### src/rtl/fifo_pkg.sv
// rtl/fifo_pkg.sv - shared defaults and elaboration-time geometry/threshold checks for fifo_sync_flags
package fifo_pkg;

  localparam int DEF_WIDTH = 8;
  localparam int DEF_DEPTH = 16;
  localparam int DEF_ADDR  = 4;
  localparam int DEF_AF_TH = 14;
  localparam int DEF_AE_TH = 2;

  function automatic int clog2(input int value);
    int r;
    r = 0;
    while ((1 << r) < value) r = r + 1;
    return r;
  endfunction

  function automatic bit depth_ok(input int depth, input int addr);
    return (depth >= 4) && ((1 << addr) == depth) && (clog2(depth) == addr);
  endfunction

  function automatic bit thresholds_ok(input int depth, input int af_th, input int ae_th);
    return (af_th >= 1) && (af_th <= depth) && (ae_th >= 0) && (ae_th <= depth - 1);
  endfunction

endpackage

### src/rtl/fifo_mem_dp.sv
// rtl/fifo_mem_dp.sv - dual-port RAM, registered write, registered or asynchronous read port
module fifo_mem_dp #(
  parameter int WIDTH    = 8,
  parameter int ADDR     = 4,
  parameter bit ASYNC_RD = 1'b0
) (
  input  logic             clk,
  input  logic             rst,
  input  logic             we,
  input  logic [ADDR-1:0]  waddr,
  input  logic [WIDTH-1:0] wdata,
  input  logic             re,
  input  logic [ADDR-1:0]  raddr,
  output logic [WIDTH-1:0] rdata
);

  logic [WIDTH-1:0] mem [0:(1<<ADDR)-1];

  always_ff @(posedge clk) begin
    if (we) mem[waddr] <= wdata;
  end

  generate
    if (ASYNC_RD) begin : g_async_rd
      assign rdata = mem[raddr];
    end else begin : g_sync_rd
      logic [WIDTH-1:0] rdata_q;
      // Non-blocking read returns the old word when a write hits the same slot.
      always_ff @(posedge clk or negedge rst) begin
        if (!rst)    rdata_q <= '0;
        else if (re) rdata_q <= mem[raddr];
      end
      assign rdata = rdata_q;
    end
  endgenerate

endmodule

### src/rtl/fifo_sync_flags.sv
// rtl/fifo_sync_flags.sv - parametrised sync FIFO with registered flags, count, sticky errors; FIFO_SYNC_FWFT_EN selects fall-through reads
module fifo_sync_flags
  import fifo_pkg::*;
#(
  parameter int MEMORY_WIDTH    = DEF_WIDTH,
  parameter int MEMORY_DEPTH    = DEF_DEPTH,
  parameter int ADDRESS_SIZE    = DEF_ADDR,
  parameter int ALMOST_FULL_TH  = DEF_AF_TH,
  parameter int ALMOST_EMPTY_TH = DEF_AE_TH
) (
  input  logic                    clk,
  input  logic                    rst,
  input  logic                    w_en,
  input  logic [MEMORY_WIDTH-1:0] wdata,
  input  logic                    r_en,
  output logic [MEMORY_WIDTH-1:0] rdata,
  output logic                    rvalid,
  output logic                    full,
  output logic                    empty,
  output logic                    almost_full,
  output logic                    almost_empty,
  output logic [ADDRESS_SIZE:0]   count,
  output logic                    overflow,
  output logic                    underflow,
  input  logic                    clr_err
);

  generate
    if (!depth_ok(MEMORY_DEPTH, ADDRESS_SIZE)) begin : g_bad_geometry
      $error("fifo_sync_flags: MEMORY_DEPTH must be a power of two >= 4 and ADDRESS_SIZE its log2");
    end
    if (!thresholds_ok(MEMORY_DEPTH, ALMOST_FULL_TH, ALMOST_EMPTY_TH)) begin : g_bad_thresholds
      $error("fifo_sync_flags: almost_full/almost_empty threshold out of range");
    end
  endgenerate

`ifdef FIFO_SYNC_FWFT_EN
  localparam bit FWFT = 1'b1;
`else
  localparam bit FWFT = 1'b0;
`endif

  localparam logic [ADDRESS_SIZE:0] DEPTH_C = MEMORY_DEPTH[ADDRESS_SIZE:0];
  localparam logic [ADDRESS_SIZE:0] AF_C    = ALMOST_FULL_TH[ADDRESS_SIZE:0];
  localparam logic [ADDRESS_SIZE:0] AE_C    = ALMOST_EMPTY_TH[ADDRESS_SIZE:0];
  localparam logic [ADDRESS_SIZE:0] ONE_C   = {{ADDRESS_SIZE{1'b0}}, 1'b1};

  logic [ADDRESS_SIZE:0] wr_ptr_q, rd_ptr_q, count_q, count_d;
  logic full_q, empty_q, af_q, ae_q, rvalid_q, ovf_q, udf_q, ovf_d, udf_d;
  logic wr_acc, rd_acc;
  logic [MEMORY_WIDTH-1:0] mem_rdata;

  assign rd_acc = r_en & ~empty_q;
  assign wr_acc = w_en & (~full_q | rd_acc);

  always_comb begin
    count_d = count_q;
    case ({wr_acc, rd_acc})
      2'b10:   count_d = count_q + ONE_C;
      2'b01:   count_d = count_q - ONE_C;
      default: count_d = count_q;
    endcase
  end

  // Sticky errors: a new set condition beats a simultaneous clear.
  assign ovf_d = (w_en & ~wr_acc) | (ovf_q & ~clr_err);
  assign udf_d = (r_en & empty_q) | (udf_q & ~clr_err);

  always_ff @(posedge clk or negedge rst) begin
    if (!rst) begin
      wr_ptr_q <= '0;
      rd_ptr_q <= '0;
      count_q  <= '0;
      full_q   <= 1'b0;
      empty_q  <= 1'b1;
      af_q     <= 1'b0;
      ae_q     <= 1'b1;
      rvalid_q <= 1'b0;
      ovf_q    <= 1'b0;
      udf_q    <= 1'b0;
    end else begin
      if (wr_acc) wr_ptr_q <= wr_ptr_q + ONE_C;
      if (rd_acc) rd_ptr_q <= rd_ptr_q + ONE_C;
      count_q  <= count_d;
      full_q   <= (count_d == DEPTH_C);
      empty_q  <= (count_d == '0);
      af_q     <= (count_d >= AF_C);
      ae_q     <= (count_d <= AE_C);
      rvalid_q <= FWFT ? (count_d != '0) : rd_acc;
      ovf_q    <= ovf_d;
      udf_q    <= udf_d;
    end
  end

  fifo_mem_dp #(
    .WIDTH    (MEMORY_WIDTH),
    .ADDR     (ADDRESS_SIZE),
    .ASYNC_RD (FWFT)
  ) u_mem (
    .clk   (clk),
    .rst   (rst),
    .we    (wr_acc),
    .waddr (wr_ptr_q[ADDRESS_SIZE-1:0]),
    .wdata (wdata),
    .re    (rd_acc),
    .raddr (rd_ptr_q[ADDRESS_SIZE-1:0]),
    .rdata (mem_rdata)
  );

  // In fall-through mode the head is masked while empty so reset/empty show zero.
  assign rdata        = (FWFT && !rvalid_q) ? '0 : mem_rdata;
  assign rvalid       = rvalid_q;
  assign full         = full_q;
  assign empty        = empty_q;
  assign almost_full  = af_q;
  assign almost_empty = ae_q;
  assign count        = count_q;
  assign overflow     = ovf_q;
  assign underflow    = udf_q;

endmodule

### config.mk
export PLATFORM = asap7
export DESIGN_NAME = fifo_sync_flags
export DESIGN_NICKNAME = d
export VERILOG_FILES = /design/src/rtl/fifo_pkg.sv /design/src/rtl/fifo_mem_dp.sv /design/src/rtl/fifo_sync_flags.sv
export SDC_FILE = /design/constraint.sdc
export NUM_CORES = 1
export LEC_CHECK = 0
export BUFFER_PORTS_ARGS = -buffer_cell BUFx3_ASAP7_75t_R
export CORE_UTILIZATION = 66
export CORNER = BC
export CTS_CLUSTER_SIZE = 10
export DETAILED_ROUTE_END_ITERATION = 12
export PLACE_DENSITY_LB_ADDON = 0.2
export SETUP_SLACK_MARGIN = 40.0
export SLEW_MARGIN = 0
export SYNTH_ARGS = -nofsm -noshare
export SYNTH_HDL_FRONTEND = slang
export SYNTH_SLANG_ARGS = --single-unit
### constraint.sdc
# times in ps, capacitances in fF
create_clock -name clk -period 381 [get_ports clk]
set_input_delay 76.2 -clock clk [delete_from_list [all_inputs] [get_ports clk]]
set_output_delay 76.2 -clock clk [all_outputs]
set_load 0.5 [all_outputs]
### asap7_excerpts/config.mk
# Some lines of asap7/config.mk
# A value set with ?= is a default, which the design's own settings replace.
export DONT_USE_CELLS          = *x1p*_ASAP7* *xp*_ASAP7*
export DONT_USE_CELLS          += SDF* ICG*
export MIN_ROUTING_LAYER       ?= M2
export MIN_CLK_ROUTING_LAYER   ?= M4
export MAX_ROUTING_LAYER       ?= M7
### asap7_excerpts/tech.lef
# Some lines of asap7/lef/asap7_tech_1x_201209.lef
LAYER M1
  TYPE ROUTING ;
  DIRECTION VERTICAL ;
  PITCH 0.036 ;
  WIDTH 0.018 ;
END M1
LAYER M2
  TYPE ROUTING ;
  DIRECTION HORIZONTAL ;
  WIDTH 0.018 ;
  PITCH 0.045 0.036 ;
END M2
LAYER M3
  TYPE ROUTING ;
  DIRECTION VERTICAL ;
  PITCH 0.036 ;
  WIDTH 0.018 ;
END M3
LAYER M4
  TYPE ROUTING ;
  DIRECTION HORIZONTAL ;
  PITCH 0.048 ;
  WIDTH 0.024 ;
END M4
LAYER M5
  TYPE ROUTING ;
  DIRECTION VERTICAL ;
  PITCH 0.048 ;
  WIDTH 0.024 ;
END M5
LAYER M6
  TYPE ROUTING ;
  DIRECTION HORIZONTAL ;
  PITCH 0.064 ;
  WIDTH 0.032 ;
END M6
LAYER M7
  TYPE ROUTING ;
  DIRECTION VERTICAL ;
  PITCH 0.064 ;
  WIDTH 0.032 ;
  TYPE ROUTING ;
  DIRECTION VERTICAL ;
END M7
# Some lines of asap7/lef/asap7sc7p5t_28_R_1x_220121a.lef
SITE asap7sc7p5t
  CLASS CORE ;
  SIZE 0.054 BY 0.270 ;
END asap7sc7p5t
### asap7_excerpts/setRC.tcl
# Some lines of asap7/setRC.tcl
# kohm/um and fF/um, for estimates until the routed wires are extracted.
set_layer_rc -layer M2 -resistance 4.62311E-02 -capacitance 1.84542E-01
set_layer_rc -layer M3 -resistance 3.63251E-02 -capacitance 1.53955E-01
set_layer_rc -layer M4 -resistance 2.03083E-02 -capacitance 1.89434E-01
set_layer_rc -layer M5 -resistance 1.93005E-02 -capacitance 1.71593E-01
set_layer_rc -layer M6 -resistance 1.18619E-02 -capacitance 1.76146E-01
set_layer_rc -layer M7 -resistance 1.25311E-02 -capacitance 1.47030E-01
set_wire_rc -signal -resistance 3.23151E-02 -capacitance 1.73323E-01
set_wire_rc -clock -resistance 5.13971E-02 -capacitance 1.44549E-01
### asap7_excerpts/cells.lib
/* An excerpt, not the whole library; the values are those that the flow read. Cells: for some kinds
   of gate, the type with the most total area after synthesis of the first run. It also covers part
   of the worst setup path after layout of the first run. Delay tables are given for some arcs of
   that path, cut to the rows and columns near its slews and loads. Of an arc's conditions, only
   those that set its delay on the path are kept. All files have the units and conditions of the
   first. Everything else is left out. */
/* asap7/lib/NLDM/asap7sc7p5t_AO_RVT_FF_nldm_211120.lib.gz */
library (asap7sc7p5t_AO_RVT_FF_nldm_211120) {
  delay_model : table_lookup;
  capacitive_load_unit (1,ff);
  leakage_power_unit : "1pW";
  time_unit : "1ps";
  voltage_unit : "1V";
  nom_temperature : 0;
  nom_voltage : 0.77;
  operating_conditions (PVT_0P77V_0C) {
    process : 1;
    temperature : 0;
    voltage : 0.77;
  }
  cell (AO21x1_ASAP7_75t_R) {
    area : 0.08748;
    leakage_power () {
      value : 82.0151;
    }
    pin (Y) {
      direction : output;
      function : "(A1 * A2) + (B)";
    }
    pin (A1) {
      direction : input;
      capacitance : 0.620008;
    }
    pin (A2) {
      direction : input;
      capacitance : 0.634173;
    }
    pin (B) {
      direction : input;
      capacitance : 0.634463;
    }
  }
}
/* asap7/lib/NLDM/asap7sc7p5t_INVBUF_RVT_FF_nldm_220122.lib.gz */
library (asap7sc7p5t_INVBUF_RVT_FF_nldm_211120) {
  lu_table_template (delay_template_7x7_x1) {
    variable_1 : input_net_transition;
    variable_2 : total_output_net_capacitance;
  }
  cell (INVx1_ASAP7_75t_R) {
    area : 0.04374;
    pin (Y) {
      direction : output;
      function : "!A";
      timing () {
        related_pin : "A";
        timing_sense : negative_unate;
        timing_type : combinational;
        cell_fall (delay_template_7x7_x1) {
          index_1 ("40, 80, 160");
          index_2 ("2.88, 5.76, 11.52");
          values ( \
            "18.6943, 27.2499, 40.9069", \
            "24.021, 35.6269, 53.035", \
            "30.6629, 45.8437, 69.4384" \
          );
        }
      }
    }
    pin (A) {
      direction : input;
      capacitance : 0.683716;
    }
  }
}
/* asap7/lib/NLDM/asap7sc7p5t_OA_RVT_FF_nldm_211120.lib.gz */
library (asap7sc7p5t_OA_RVT_FF_nldm_211120) {
  lu_table_template (delay_template_7x7_x1) {
    variable_1 : input_net_transition;
    variable_2 : total_output_net_capacitance;
  }
  cell (OA211x2_ASAP7_75t_R) {
    area : 0.11664;
    leakage_power () {
      value : 109.87;
    }
    pin (Y) {
      direction : output;
      function : "(A1 * B * C) + (A2 * B * C)";
      timing () {
        related_pin : "C";
        timing_sense : positive_unate;
        timing_type : combinational;
        when : "(A1 * A2 * B)";
        cell_fall (delay_template_7x7_x1) {
          index_1 ("5, 10, 20");
          index_2 ("1.44, 2.88");
          values ( \
            "27.1437, 30.0481", \
            "28.6706, 31.5883", \
            "31.9513, 34.8739" \
          );
        }
      }
    }
    pin (A1) {
      direction : input;
      capacitance : 0.541166;
    }
    pin (A2) {
      direction : input;
      capacitance : 0.570419;
    }
    pin (B) {
      direction : input;
      capacitance : 0.437017;
    }
    pin (C) {
      direction : input;
      capacitance : 0.447261;
    }
  }
}
/* asap7/lib/NLDM/asap7sc7p5t_SIMPLE_RVT_FF_nldm_211120.lib.gz */
library (asap7sc7p5t_SIMPLE_RVT_FF_nldm_250407) {
  lu_table_template (delay_template_7x7) {
    variable_1 : input_net_transition;
    variable_2 : total_output_net_capacitance;
  }
  cell (AND2x2_ASAP7_75t_R) {
    area : 0.08748;
    pin (Y) {
      direction : output;
      function : "(A * B)";
      timing () {
        related_pin : "A";
        timing_sense : positive_unate;
        timing_type : combinational;
        cell_fall (delay_template_7x7) {
          index_1 ("40, 80, 160");
          index_2 ("2.88, 5.76, 11.52, 23.04");
          values ( \
            "27.4386, 31.3662, 38.4146, 51.9648", \
            "35.0937, 39.1746, 46.3279, 59.9448", \
            "46.1448, 50.5439, 57.8752, 71.442" \
          );
        }
      }
    }
    pin (A) {
      direction : input;
      capacitance : 0.565527;
    }
    pin (B) {
      direction : input;
      capacitance : 0.577011;
    }
  }
  cell (NAND2x1_ASAP7_75t_R) {
    area : 0.08748;
    cell_leakage_power : 73.0228;
    leakage_power () {
      value : 73.0228;
    }
    pin (Y) {
      direction : output;
      function : "(!A) + (!B)";
    }
    pin (A) {
      direction : input;
      capacitance : 1.07898;
    }
    pin (B) {
      direction : input;
      capacitance : 1.08055;
    }
  }
  cell (OR5x1_ASAP7_75t_R) {
    area : 0.11664;
    pin (Y) {
      direction : output;
      function : "(A) + (B) + (C) + (D) + (E)";
      timing () {
        related_pin : "C";
        timing_sense : positive_unate;
        timing_type : combinational;
        cell_fall (delay_template_7x7) {
          index_1 ("10, 20, 40");
          index_2 ("1.44, 2.88");
          values ( \
            "33.8577, 39.0094", \
            "35.6496, 40.7989", \
            "38.9704, 44.1566" \
          );
        }
      }
    }
    pin (A) {
      direction : input;
      capacitance : 0.56734;
    }
    pin (B) {
      direction : input;
      capacitance : 0.522478;
    }
    pin (C) {
      direction : input;
      capacitance : 0.520474;
    }
    pin (D) {
      direction : input;
      capacitance : 0.52088;
    }
    pin (E) {
      direction : input;
      capacitance : 0.561649;
    }
  }
}
/* asap7/lib/NLDM/asap7sc7p5t_SEQ_RVT_FF_nldm_220123.lib */
library (asap7sc7p5t_SEQ_RVT_FF_nldm_220123) {
  lu_table_template (delay_template_7x7) {
    variable_1 : input_net_transition;
    variable_2 : total_output_net_capacitance;
  }
  cell (DFFASRHQNx1_ASAP7_75t_R) {
    area : 0.37908;
    pin (QN) {
      direction : output;
      function : "IQN";
      timing () {
        related_pin : "CLK";
        timing_sense : non_unate;
        timing_type : rising_edge;
        cell_rise (delay_template_7x7) {
          index_1 ("5, 10, 20, 40");
          index_2 ("11.52, 23.04");
          values ( \
            "72.4464, 103.23", \
            "74.0094, 104.727", \
            "76.7139, 107.432", \
            "80.6348, 111.372" \
          );
        }
      }
    }
    pin (CLK) {
      direction : input;
      capacitance : 0.503152;
    }
    pin (D) {
      direction : input;
      capacitance : 0.623429;
    }
    pin (RESETN) {
      direction : input;
      capacitance : 0.802909;
    }
    pin (SETN) {
      direction : input;
      capacitance : 1.16446;
    }
    ff (IQN,IQNN) {
      clear : "!SETN";
      clocked_on : "CLK";
      next_state : "!D";
      preset : "!RESETN";
    }
  }
  cell (DFFHQNx1_ASAP7_75t_R) {
    area : 0.2916;
    leakage_power () {
      value : 150.698;
    }
    pin (QN) {
      direction : output;
      function : "IQN";
    }
    pin (CLK) {
      direction : input;
      capacitance : 0.52201;
    }
    pin (D) {
      direction : input;
      capacitance : 0.62135;
    }
    ff (IQN,IQNN) {
      clocked_on : "CLK";
      next_state : "!D";
    }
  }
}
The excerpt's cells in the synthesized netlist of the first run --
Cells by type:
- DFFHQNx1 | count 128, area of all instances 37.325 µm²
- DFFASRHQNx1 | count 28, area of all instances 10.614 µm²
- NAND2x1 | count 118, area of all instances 10.323 µm²
- OA211x2 | count 76, area of all instances 8.865 µm²
- AO21x1 | count 95, area of all instances 8.311 µm²
- INVx1 | count 97, area of all instances 4.243 µm²
- OR5x1 | count 10, area of all instances 1.166 µm²
- AND2x2 | count 11, area of all instances 0.962 µm²
- types not in the excerpt (26) | count 250, area of all instances 24.888 µm²
- all cells | count 813, area of all instances 106.696 µm²

Cell delays on the worst setup path of the routed design of the first run --
With extracted wires. A load is pins plus wire; the timer also models wire resistance, so a delay can differ from the table's value at that load.
Launch: path kind reg-to-reg, clock arrival at the launching flip-flop 60.9 ps
Arc by arc:
- DFFASRHQNx1 | timing arc CLK->QN, edge in and out rise->rise, input wire delay 0.0 ps, input transition 10.9 ps, fanout 13, load 13.10 fF, arc delay 77.6 ps
- INVx1 | timing arc A->Y, edge in and out rise->fall, input wire delay 2.2 ps, input transition 88.7 ps, fanout 10, load 11.18 fF, arc delay 52.8 ps
- AND2x2 | timing arc A->Y, edge in and out fall->fall, input wire delay 0.6 ps, input transition 74.7 ps, fanout 8, load 5.79 fF, arc delay 37.7 ps
- OA211x2 | timing arc B->Y, edge in and out fall->fall, input wire delay 1.4 ps, input transition 20.5 ps, fanout 1, load 0.89 fF, arc delay 29.3 ps
- OR5x1 | timing arc C->Y, edge in and out fall->fall, input wire delay 0.1 ps, input transition 11.0 ps, fanout 1, load 1.89 fF, arc delay 35.5 ps
- OA211x2 | timing arc C->Y, edge in and out fall->fall, input wire delay 0.4 ps, input transition 18.2 ps, fanout 1, load 0.67 fF, arc delay 29.8 ps
At the end point: arrival time 328.3 ps, required time 436.7 ps, setup slack 108.4 ps

==> flow_metrics.tcl, run 1 <==
set metrics [dict create \
    wire_per_inst_um 2.19 \
    grt_pass1_wl_um 3300 \
    numCtsBuffers 17 \
    htreeDepth 4 \
    maxSlewHeadroom_pct 52.5 \
    pre_cts_slack_ps 85.0 \
    drt_iter0_drc 251 \
    dieHeight_um 14.7 \
    drive_gt1_share_pct 26.3 \
    cpMostUsedCell "OA211x2" \
    cts_tree "built" \
    fmax_mhz 3670 \
    critPathSlowestCell "DFFASRHQNx1" \
    rsz0062_at_grt "no" \
    path_cells "INVx1 > AND2x2 > OA211x2 > OR5x1 > OA211x2" \
    finalHoldViolations 0 \
    postCtsHoldBufs 0 \
    slowest_delay_ps 78 \
    die-area_um2 217 \
    hold_class "in2async" \
    worst-path-buf-inv 1 \
    fin_skew_ps 4.21 \
    fin_crit_ps 273 \
    yosys.area.top_type "DFFHQNx1" \
    grt_start_max_net_pins 75 \
    slew_violations 0 \
    fin_worst_hold_slack_ps 20.4 \
    end_kind "register" \
    fin_crit_sh_pct 71.5 \
    ys_seq_area_share_pct 44.9 \
    ys_warn_count 1 \
    synth_area_per_cell_um2 0.131 \
    root_buffer "BUFx4" \
    globalRouteTotalUtil_pct 12.2 \
    critPathMaxFanout 13 \
    clkTransAtPathRegs_ps 11 \
    clock_latency_ps 63 \
    power_density_nw_per_um2 30000 \
    async_flop_share_pct 17.9 \
    irDropWorstVdd_v 0.00743 \
    layout_setup_ws_ps 108 \
    core_area_um2 157 \
    drt_wl_total_um 2080 \
    clk_path_buf_depth 2 \
    antenna_left 0 \
    die_w_um 14.7 \
    gp_congestion 0.560 \
    combPwrFrac_pct 43.0 \
    rows 46 \
    clkPwrFrac_pct 16.4 \
    worst-setup-path-type "reg2reg" \
    synth.most_common_cell "DFFHQNx1" \
    start_kind "register" \
    cts.sink_count 156 \
    ys_ff_latch 156 \
    nNetsFinal 861 \
    status "finished clean" \
    synth.distinct_cells 34 \
    tightestPinTransition_ps 152 \
    cts_resized 0 \
    gr-total-overflow 0 \
    cap_violations 0 \
    netlist.area_leader.share_pct 35.0 \
    setup_tns_ps 0 \
    io_pins 33 \
    layout.cells.non_filler 949 \
    io_buffers 32 \
    viasPerCell 7.70 \
    syn_area_um2 107 \
    p_sw_share_pct 33.1 \
    setup_viol 0 \
    first_global_vias 6495 \
    p_leak_uw 0.0672 \
    drc 0 \
    vias 7304 \
    power.total_uw 3410 \
    power.switching_uw 1130 \
    firstDrtPassIters 4 \
    required_ps 437 \
    syn_inst 813 \
    dp_hpwl_um 1380 \
    cpLargestDelayFamily "flip-flops" \
    diodes 0 \
    dp.cells 920 \
    synth.area.top_cells "DFFHQNx1 (35%), DFFASRHQNx1 (9.9%), NAND2x1 (9.7%)" \
    syn2layout_area_growth_pct 6.67 \
    synthFlopType "DFFHQNx1" \
    synthTopCellsByCount "DFFHQNx1 (128), NAND2x1 (118), INVx1 (97)" \
    cts_setup_buffers 0 \
    initial_core_util_pct 68.0 \
    critPathArrivalTime_ps 328 \
    seqPwrFrac_pct 40.6 \
    p_int_uw 2280 \
]
==> per-stage QoR <==
step           util [%]  cell area, um2
2_1_floorplan         -             108
3_3_place_gp       69.4             109
3_5_place_dp       69.4             109
4_1_cts            72.5             114
5_1_grt            72.5             114
6_report           72.5             114
==> flip-flops by register name (all words and copies together), names as in the netlist <==
register	flops
overflow	1
almost_full	1
rvalid	1
empty	1
u_mem.mem	128
count	5
almost_empty	1
wr_ptr_q	4
u_mem.rdata	8
full	1
rd_ptr_q	4
underflow	1
==> path summary, 6_finish.rpt <==
| check | from | to | slack, ps | depth (start not counted) |
|---|---|---|---|---|
| setup / recovery | rd_ptr_q[2]$_DFFE_PN0P_ | u_mem.rdata[1]$_DFFE_PN0P_ | 108 | 5 |
| hold / removal | rst | almost_full$_DFF_PN0_ | 20 | 1 |
| setup reg to reg | rd_ptr_q[2]$_DFFE_PN0P_ | u_mem.rdata[1]$_DFFE_PN0P_ | 108 | 5 |
| hold reg to reg | u_mem.mem[11][4]$_DFFE_PP_ | u_mem.mem[11][4]$_DFFE_PP_ | 45 | 2 |
| max in group asynchronous | rst | empty$_DFF_PN1_ | 326 | 1 |
| min in group clk | r_en | underflow$_DFF_PN0_ | 30 | 2 |
==> power groups by stage <==
stage          logic [uW]  registers, uW  clock network, uW
3_5_place_dp         1440           1410                  0
4_1_cts              1450           1390                560
3_3_place_gp         1420           1400                  0
2_1_floorplan        1330           1380                  0
6_report             1470           1390                559
5_1_grt              1520           1400                582
==> per-layer routing <==
| metal | wire length [um] | global-route usage (%) | share of wire (%) |
|---|---|---|---|
| M2 | 745 | 29.4 | 36 |
| M3 | 1020 | 23.9 | 49 |
| M4 | 276 | 3.48 | 13 |
| M5 | 34 | 2.68 | 1.6 |
| M6 | 0 | 0 | 0 |
| M7 | 0 | 0 | 0 |
==> logic make-up (layout without fill, tap and decap cells) <==
logic type / Yosys count / count (layout) / synth area share (%)
buffers and inverters: 150 / 167 / 8.85
flip-flops: 156 / 156 / 44.9
other: 1 / 28 / 0.0410
AND/OR/NAND/NOR: 264 / 264 / 22.5
AO/OA/AOI/OAI: 232 / 232 / 22.2
XOR/XNOR: 9 / 9 / 1.37
adder cells (fa/ha/maj): 1 / 1 / 0.191
==> layout by cell type, fill, tap and decap left out, drive strengths merged, types with 2 or more instances in the layout <==
| cell type | Yosys | layout |
|---|---|---|
| DFFHQN | 128 | 128 |
| NAND2 | 119 | 119 |
| INV | 99 | 100 |
| AO21 | 97 | 97 |
| OA211 | 76 | 76 |
| BUF | 51 | 67 |
| AND3 | 53 | 53 |
| OA21 | 48 | 48 |
| NOR2 | 37 | 37 |
| DFFASRHQN | 28 | 28 |
| TIEHI | 1 | 28 |
| OR3 | 19 | 19 |
| AND2 | 15 | 15 |
| OR5 | 10 | 10 |
| XNOR2 | 8 | 8 |
| AND4 | 6 | 6 |
| OAI21 | 4 | 4 |
| OR2 | 4 | 4 |
| AO32 | 3 | 3 |
| AO221 | 2 | 2 |
==> area by class of cell <==
class,instances,area (um2)
clock buffers,28,4.78
flip-flops and latches,156,47.9
repair buffers,39,3.47
tie cells,28,1.22
clock inverters,1,0.0583
inverters,99,4.39
fillers,804,43.1
well taps,92,2.68
multi-input cells,506,49.3
Power figures use the tool's default switching activity.
==> run 2: changes to the inputs <==
--- a/config.mk
+++ b/config.mk
@@ -6,7 +6,7 @@
 export NUM_CORES = 1
 export LEC_CHECK = 0
 export BUFFER_PORTS_ARGS = -buffer_cell BUFx3_ASAP7_75t_R
-export CORE_UTILIZATION = 66
+export CORE_UTILIZATION = 62
 export CORNER = BC
 export CTS_CLUSTER_SIZE = 10
 export DETAILED_ROUTE_END_ITERATION = 12
==> constraint.sdc (replaced) <==
# times in ps, capacitances in fF
create_clock -name clk -period 270 [get_ports clk]
set_input_delay 54 -clock clk [delete_from_list [all_inputs] [get_ports clk]]
set_output_delay 54 -clock clk [all_outputs]
set_load 0.5 [all_outputs]
==> flow_metrics.tcl, run 2 (synthesis gave the netlist of run 1 again) <==
set metrics [dict create \
    grt_util_m4_pct 2.53 \
    largest_reg_flops 128 \
    rows 48 \
    firstDrtPassIters 6 \
    diodes 0 \
    power.total_uw 5010 \
    dieHeight_um 15.1 \
    initial_core_util_pct 63.0 \
    gp_congestion 0.622 \
    grt_busiest_layer "M2" \
    htreeDepth 4 \
    wire_per_inst_um 2.16 \
    io_buffers 32 \
    worst-setup-path-type "reg2reg" \
    cap_violations 0 \
    numCtsBuffers 17 \
    irDropWorstVdd_v 0.0108 \
    clk_path_buf_depth 2 \
    globalRouteTotalUtil_pct 11.3 \
    dp_hpwl_um 1390 \
    grt_util_m2_pct 27.9 \
    core_area_um2 169 \
    rsz0062_at_grt "yes" \
    tightestPinTransition_ps 112 \
    fin_crit_sh_pct 84.8 \
    fin_area_um2 117 \
    viasPerCell 7.55 \
    grt_use_m3_pct 22.2 \
    drc 0 \
    fin_worst_hold_slack_ps 5.25 \
    root_buffer "BUFx4" \
    status "finished clean" \
    setup_tns_ps 0 \
    antenna_left 0 \
    top_register "u_mem.mem" \
    setup_viol 0 \
    start_kind "register" \
    slew_violations 0 \
    layout_common_cells "DFFHQNx1 (128), NAND2x1 (118), INVx1 (97)" \
    clkTransAtPathRegs_ps 13 \
    vias 7325 \
    end_kind "register" \
    hold_class "in2reg" \
    nNetsFinal 875 \
    placedInstanceArea_um2 110 \
    io_pins 33 \
    gr-total-overflow 0 \
    grt_start_max_net_pins 81 \
    required_ps 319 \
    drt_wl_total_um 2090 \
    grt_pass1_wl_um 3270 \
    critPathArrivalTime_ps 278 \
    critPathMaxFanout 6 \
    fin_skew_ps 3.58 \
    clock_latency_ps 63 \
    syn2layout_area_growth_pct 9.98 \
    fmax_mhz 4370 \
    die_w_um 15.1 \
    drive_gt1_share_pct 27.7 \
    cts_resized 0 \
    first_global_vias 6415 \
    die-area_um2 229 \
    finish.utilization_pct 69.3 \
    cts.sink_count 156 \
    drt_iter0_drc 202 \
    p_leak_uw 0.0700 \
    power_density_nw_per_um2 42700 \
    finalHoldViolations 0 \
    fin_crit_ps 229 \
    maxSlewHeadroom_pct 65.1 \
    cts_tree "built" \
    layout_commonest_cell "DFFHQNx1" \
]
==> run 2: timing repair <==
action                                 in CTS  in global routing
hold buffers                                1                  0
gates cloned                                0                  0
pin swaps                                   0                  5
endpoints found under the hold margin      24                  0
setup buffers                               1                  3
setup endpoints to repair                   1                  2
==> run 2: through the flow <==
step | setup slack [ps] | std cells
CTS | 41.2 | 967
floorplan | 38.2 | 840
finish | 41.0 | 970
detailed placement | 26.8 | 933
global route | 36.2 | 970
global placement | 31.4 | 933
==> run 2: where the power goes <==
group          total (uW)  switching, uW  internal, uW  leakage [uW]
Clock                 946            386           560       0.00573
Sequential           1950            282          1670        0.0226
Combinational        2120           1010          1110        0.0417
==> run 2: area by class of cell <==
class / count / area [um2]
fillers: 856 / 52.0
multi-input cells: 506 / 49.3
flip-flops and latches: 156 / 47.9
clock buffers: 22 / 5.03
repair buffers: 53 / 5.03
inverters: 99 / 4.39
well taps: 96 / 2.80
clock inverters: 10 / 1.66
tie cells: 28 / 1.22
==> run 2: metal layers <==
layer / wire [um] / vias to the layer above / part of all wire [%]
M5: 33 / 0 / 1.6
M4: 241 / 30 / 12
M2: 786 / 4024 / 38
M6: 0 / 0 / 0
M7: 0 / - / 0
M3: 1030 / 471 / 49
M1: - / 2800 / -
==> run 2: final timing paths <==
path	slack [ps]	start	depth (start not counted)	to
worst max-delay path	41	empty$_DFF_PN1_	8	almost_empty$_DFF_PN1_
worst min-delay path	5	r_en	2	underflow$_DFF_PN0_
worst max register to register	41	empty$_DFF_PN1_	8	almost_empty$_DFF_PN1_
worst min register to register	45	u_mem.mem[14][0]$_DFFE_PP_	2	u_mem.mem[14][0]$_DFFE_PP_
max in group asynchronous	226	rst	2	empty$_DFF_PN1_
min in group asynchronous	8	rst	2	full$_DFF_PN0_
==> run 2: worst max-delay path: stages, from the launching register on <==
cell and delay, ps:
DFFASRHQNx1 51, NAND2x2 17, INVx3 7, AND2x4 16, FAx1 30, AND2x2 20
AO32x1 22, XNOR2x1 24, AND4x1 27
==> run 3: changes to the inputs <==
--- a/config.mk
+++ b/config.mk
@@ -5,8 +5,9 @@
 export SDC_FILE = /design/constraint.sdc
 export NUM_CORES = 1
 export LEC_CHECK = 0
+export ABC_AREA = 1
 export BUFFER_PORTS_ARGS = -buffer_cell BUFx3_ASAP7_75t_R
-export CORE_UTILIZATION = 62
+export CORE_UTILIZATION = 56
 export CORNER = BC
 export CTS_CLUSTER_SIZE = 10
 export DETAILED_ROUTE_END_ITERATION = 12
==> constraint.sdc (replaced) <==
# times in ps, capacitances in fF
create_clock -name clk -period 210 [get_ports clk]
set_input_delay 42 -clock clk [delete_from_list [all_inputs] [get_ports clk]]
set_output_delay 42 -clock clk [all_outputs]
set_load 0.5 [all_outputs]
==> flow_metrics.tcl, run 3 <==
set metrics [dict create \
    status "finished clean" \
    critPathMaxFanout 3 \
    ys_ff_latch 156 \
    fin_skew_ps 3.79 \
    yosys.area.top_type "DFFHQNx1" \
    dieHeight_um 16.0 \
    wl_m2_um 869 \
    setup_viol 0 \
    p_sw_share_pct 35.7 \
    clkTransAtPathRegs_ps 13 \
    synth.most_common_cell "AO21x1" \
    power.total_uw 7340 \
    diodes 0 \
    gp_congestion 0.559 \
    worst-setup-path-type "reg2reg" \
    antenna_left 0 \
    syn_inst 831 \
    slew_violations 0 \
    netlist.area_leader.share_pct 34.1 \
    power_density_nw_per_um2 55100 \
    viasPerCell 7.30 \
    p_leak_uw 0.0804 \
    largest_reg_flops 128 \
    cts.sink_count 156 \
    die-area_um2 255 \
    drt_iter0_drc 151 \
    synth.area.top_cells "DFFHQNx1 (34%), AO21x1 (14%), DFFASRHQNx1 (9.7%)" \
    synthTopCellsByCount "AO21x1 (180), DFFHQNx1 (128), INVx1 (92)" \
    die_w_um 16.0 \
    m3WireLength_um 1290 \
    fin_crit_ps 206 \
    layout_common_cells "AO21x1 (180), DFFHQNx1 (128), INVx1 (87)" \
    critPathArrivalTime_ps 256 \
    clk_path_buf_depth 2 \
    syn_area_um2 109 \
    core_area_um2 192 \
    gr-total-overflow 0 \
    io_pins 33 \
    fin_worst_hold_slack_ps 2.52 \
    combPwrFrac_pct 49.9 \
    cap_violations 0 \
    htreeDepth 4 \
    drc 0 \
    pre_cts_slack_ps -1.70 \
    io_buffers 32 \
    drt_wl_total_um 2510 \
    wire_per_inst_um 2.33 \
    fin_crit_sh_pct 98.1 \
    root_buffer "BUFx4" \
    ys_seq_area_share_pct 43.8 \
    globalRouteTotalUtil_pct 11.7 \
    layout_setup_ws_ps 3.92 \
    required_ps 259 \
    ys_warn_count 1 \
    rsz0062_at_grt "yes" \
    seqPwrFrac_pct 33.5 \
    vias 7837 \
    wl_m4_um 269 \
    synth_area_per_cell_um2 0.132 \
    maxSlewHeadroom_pct 77.2 \
    clkPwrFrac_pct 16.6 \
    numCtsBuffers 17 \
    irDropWorstVdd_v 0.0142 \
    finish.utilization_pct 69.4 \
    finalHoldViolations 0 \
    synth.distinct_cells 33 \
    power.switching_uw 2620 \
    start_kind "register" \
    grt_pass1_wl_um 3810 \
    async_flop_share_pct 17.9 \
    dp_hpwl_um 1360 \
    tightestPinTransition_ps 73.0 \
    multiInputGateArea_um2 57.1 \
    p_int_uw 4710 \
    cts_tree "built" \
    fmax_mhz 4850 \
    end_kind "register" \
    fin_area_um2 133 \
    rows 51 \
    fillers 889 \
    nNetsFinal 973 \
    syn2layout_area_growth_pct 21.7 \
    firstDrtPassIters 4 \
    synthFlopType "DFFHQNx1" \
    initial_core_util_pct 57.0 \
    clock_latency_ps 62 \
    grt_start_max_net_pins 26 \
    placedInstanceArea_um2 114 \
    regArea_um2 47.9 \
    first_global_vias 7254 \
    top_register "u_mem.mem" \
    layout_commonest_cell "AO21x1" \
    hold_class "in2reg" \
    drive_gt1_share_pct 33.9 \
]
==> run 3: kinds of logic (layout without fill, tap and decap cells) <==
group,Yosys count,in the layout,share of synthesized area (%)
AOI/OAI and AO/OA,320,320,28.9
xor gates and xnor gates,12,12,1.77
adders and majority gates,1,1,0.187
buffers and inverters,146,248,7.70
DFF,156,156,43.8
other,1,28,0.0400
and+or+nand+nor,195,206,17.6
==> run 3: metrics by stage <==
step / std cells / TNS (ps)
finish: 1073 / 0
global route: 1073 / -4.10
CTS: 1059 / 0
detailed placement: 961 / -3.33
global placement: 961 / 0
floorplan: 858 / 0
==> run 3: cell type report <==
type | instances | area share [%]
multi-input cells | 539 | 42.9
flip-flops and latches | 156 | 36.0
repair buffers | 122 | 10.1
clock buffers | 25 | 4.22
inverters | 95 | 3.26
well taps | 102 | 2.23
tie cells | 28 | 0.920
clock inverters | 6 | 0.329
==> run 3: path summary, 6_finish.rpt <==
check	end	cells after the start	slack [ps]	start
max in group asynchronous	rvalid$_DFF_PN0_	4	152	rst
min in group asynchronous	underflow$_DFF_PN0_	3	8	rst
setup reg to reg	almost_full$_DFF_PN0_	9	4	empty$_DFF_PN1_
hold / removal	u_mem.mem[15][3]$_DFFE_PP_	2	3	wdata[3]
setup / recovery	almost_full$_DFF_PN0_	9	4	empty$_DFF_PN1_
hold reg to reg	u_mem.mem[4][7]$_DFFE_PP_	2	44	u_mem.mem[4][7]$_DFFE_PP_
==> run 3: power groups by stage <==
stage          Combinational, uW  Sequential, uW  Clock, uW
5_1_grt                     3790            2480       1260
3_5_place_dp                3060            2480          0
2_1_floorplan               2730            2440          0
4_1_cts                     3540            2440       1220
3_3_place_gp                3020            2470          0
6_report                    3660            2460       1220
==> run 3: worst max-delay path, cell delays in order (launching register included) <==
cell and delay [ps]:
DFFASRHQNx1 49, NAND2x2 16, NOR2x2 11, FAx1 22, INVx1 20, NAND3x1 15, OAI21x1 9, AOI21x1 13
XOR2x2 27, NAND2x1 9
==> run 3: layer usage <==
layer	up-vias	GRT usage, %
M6	0	0
M2	4301	26.2
M5	2	3.19
M3	524	25.0
M1	2940	-
M7	-	0
M4	70	2.36
==> run 3: timing repair <==
action	4_1_cts	5_1_grt
hold endpoints to repair	30	0
hold buffers	7	0
pin swaps	26	33
gates cloned	18	1
setup buffers	42	13
resized for setup	63	32
setup endpoints to repair	162	167
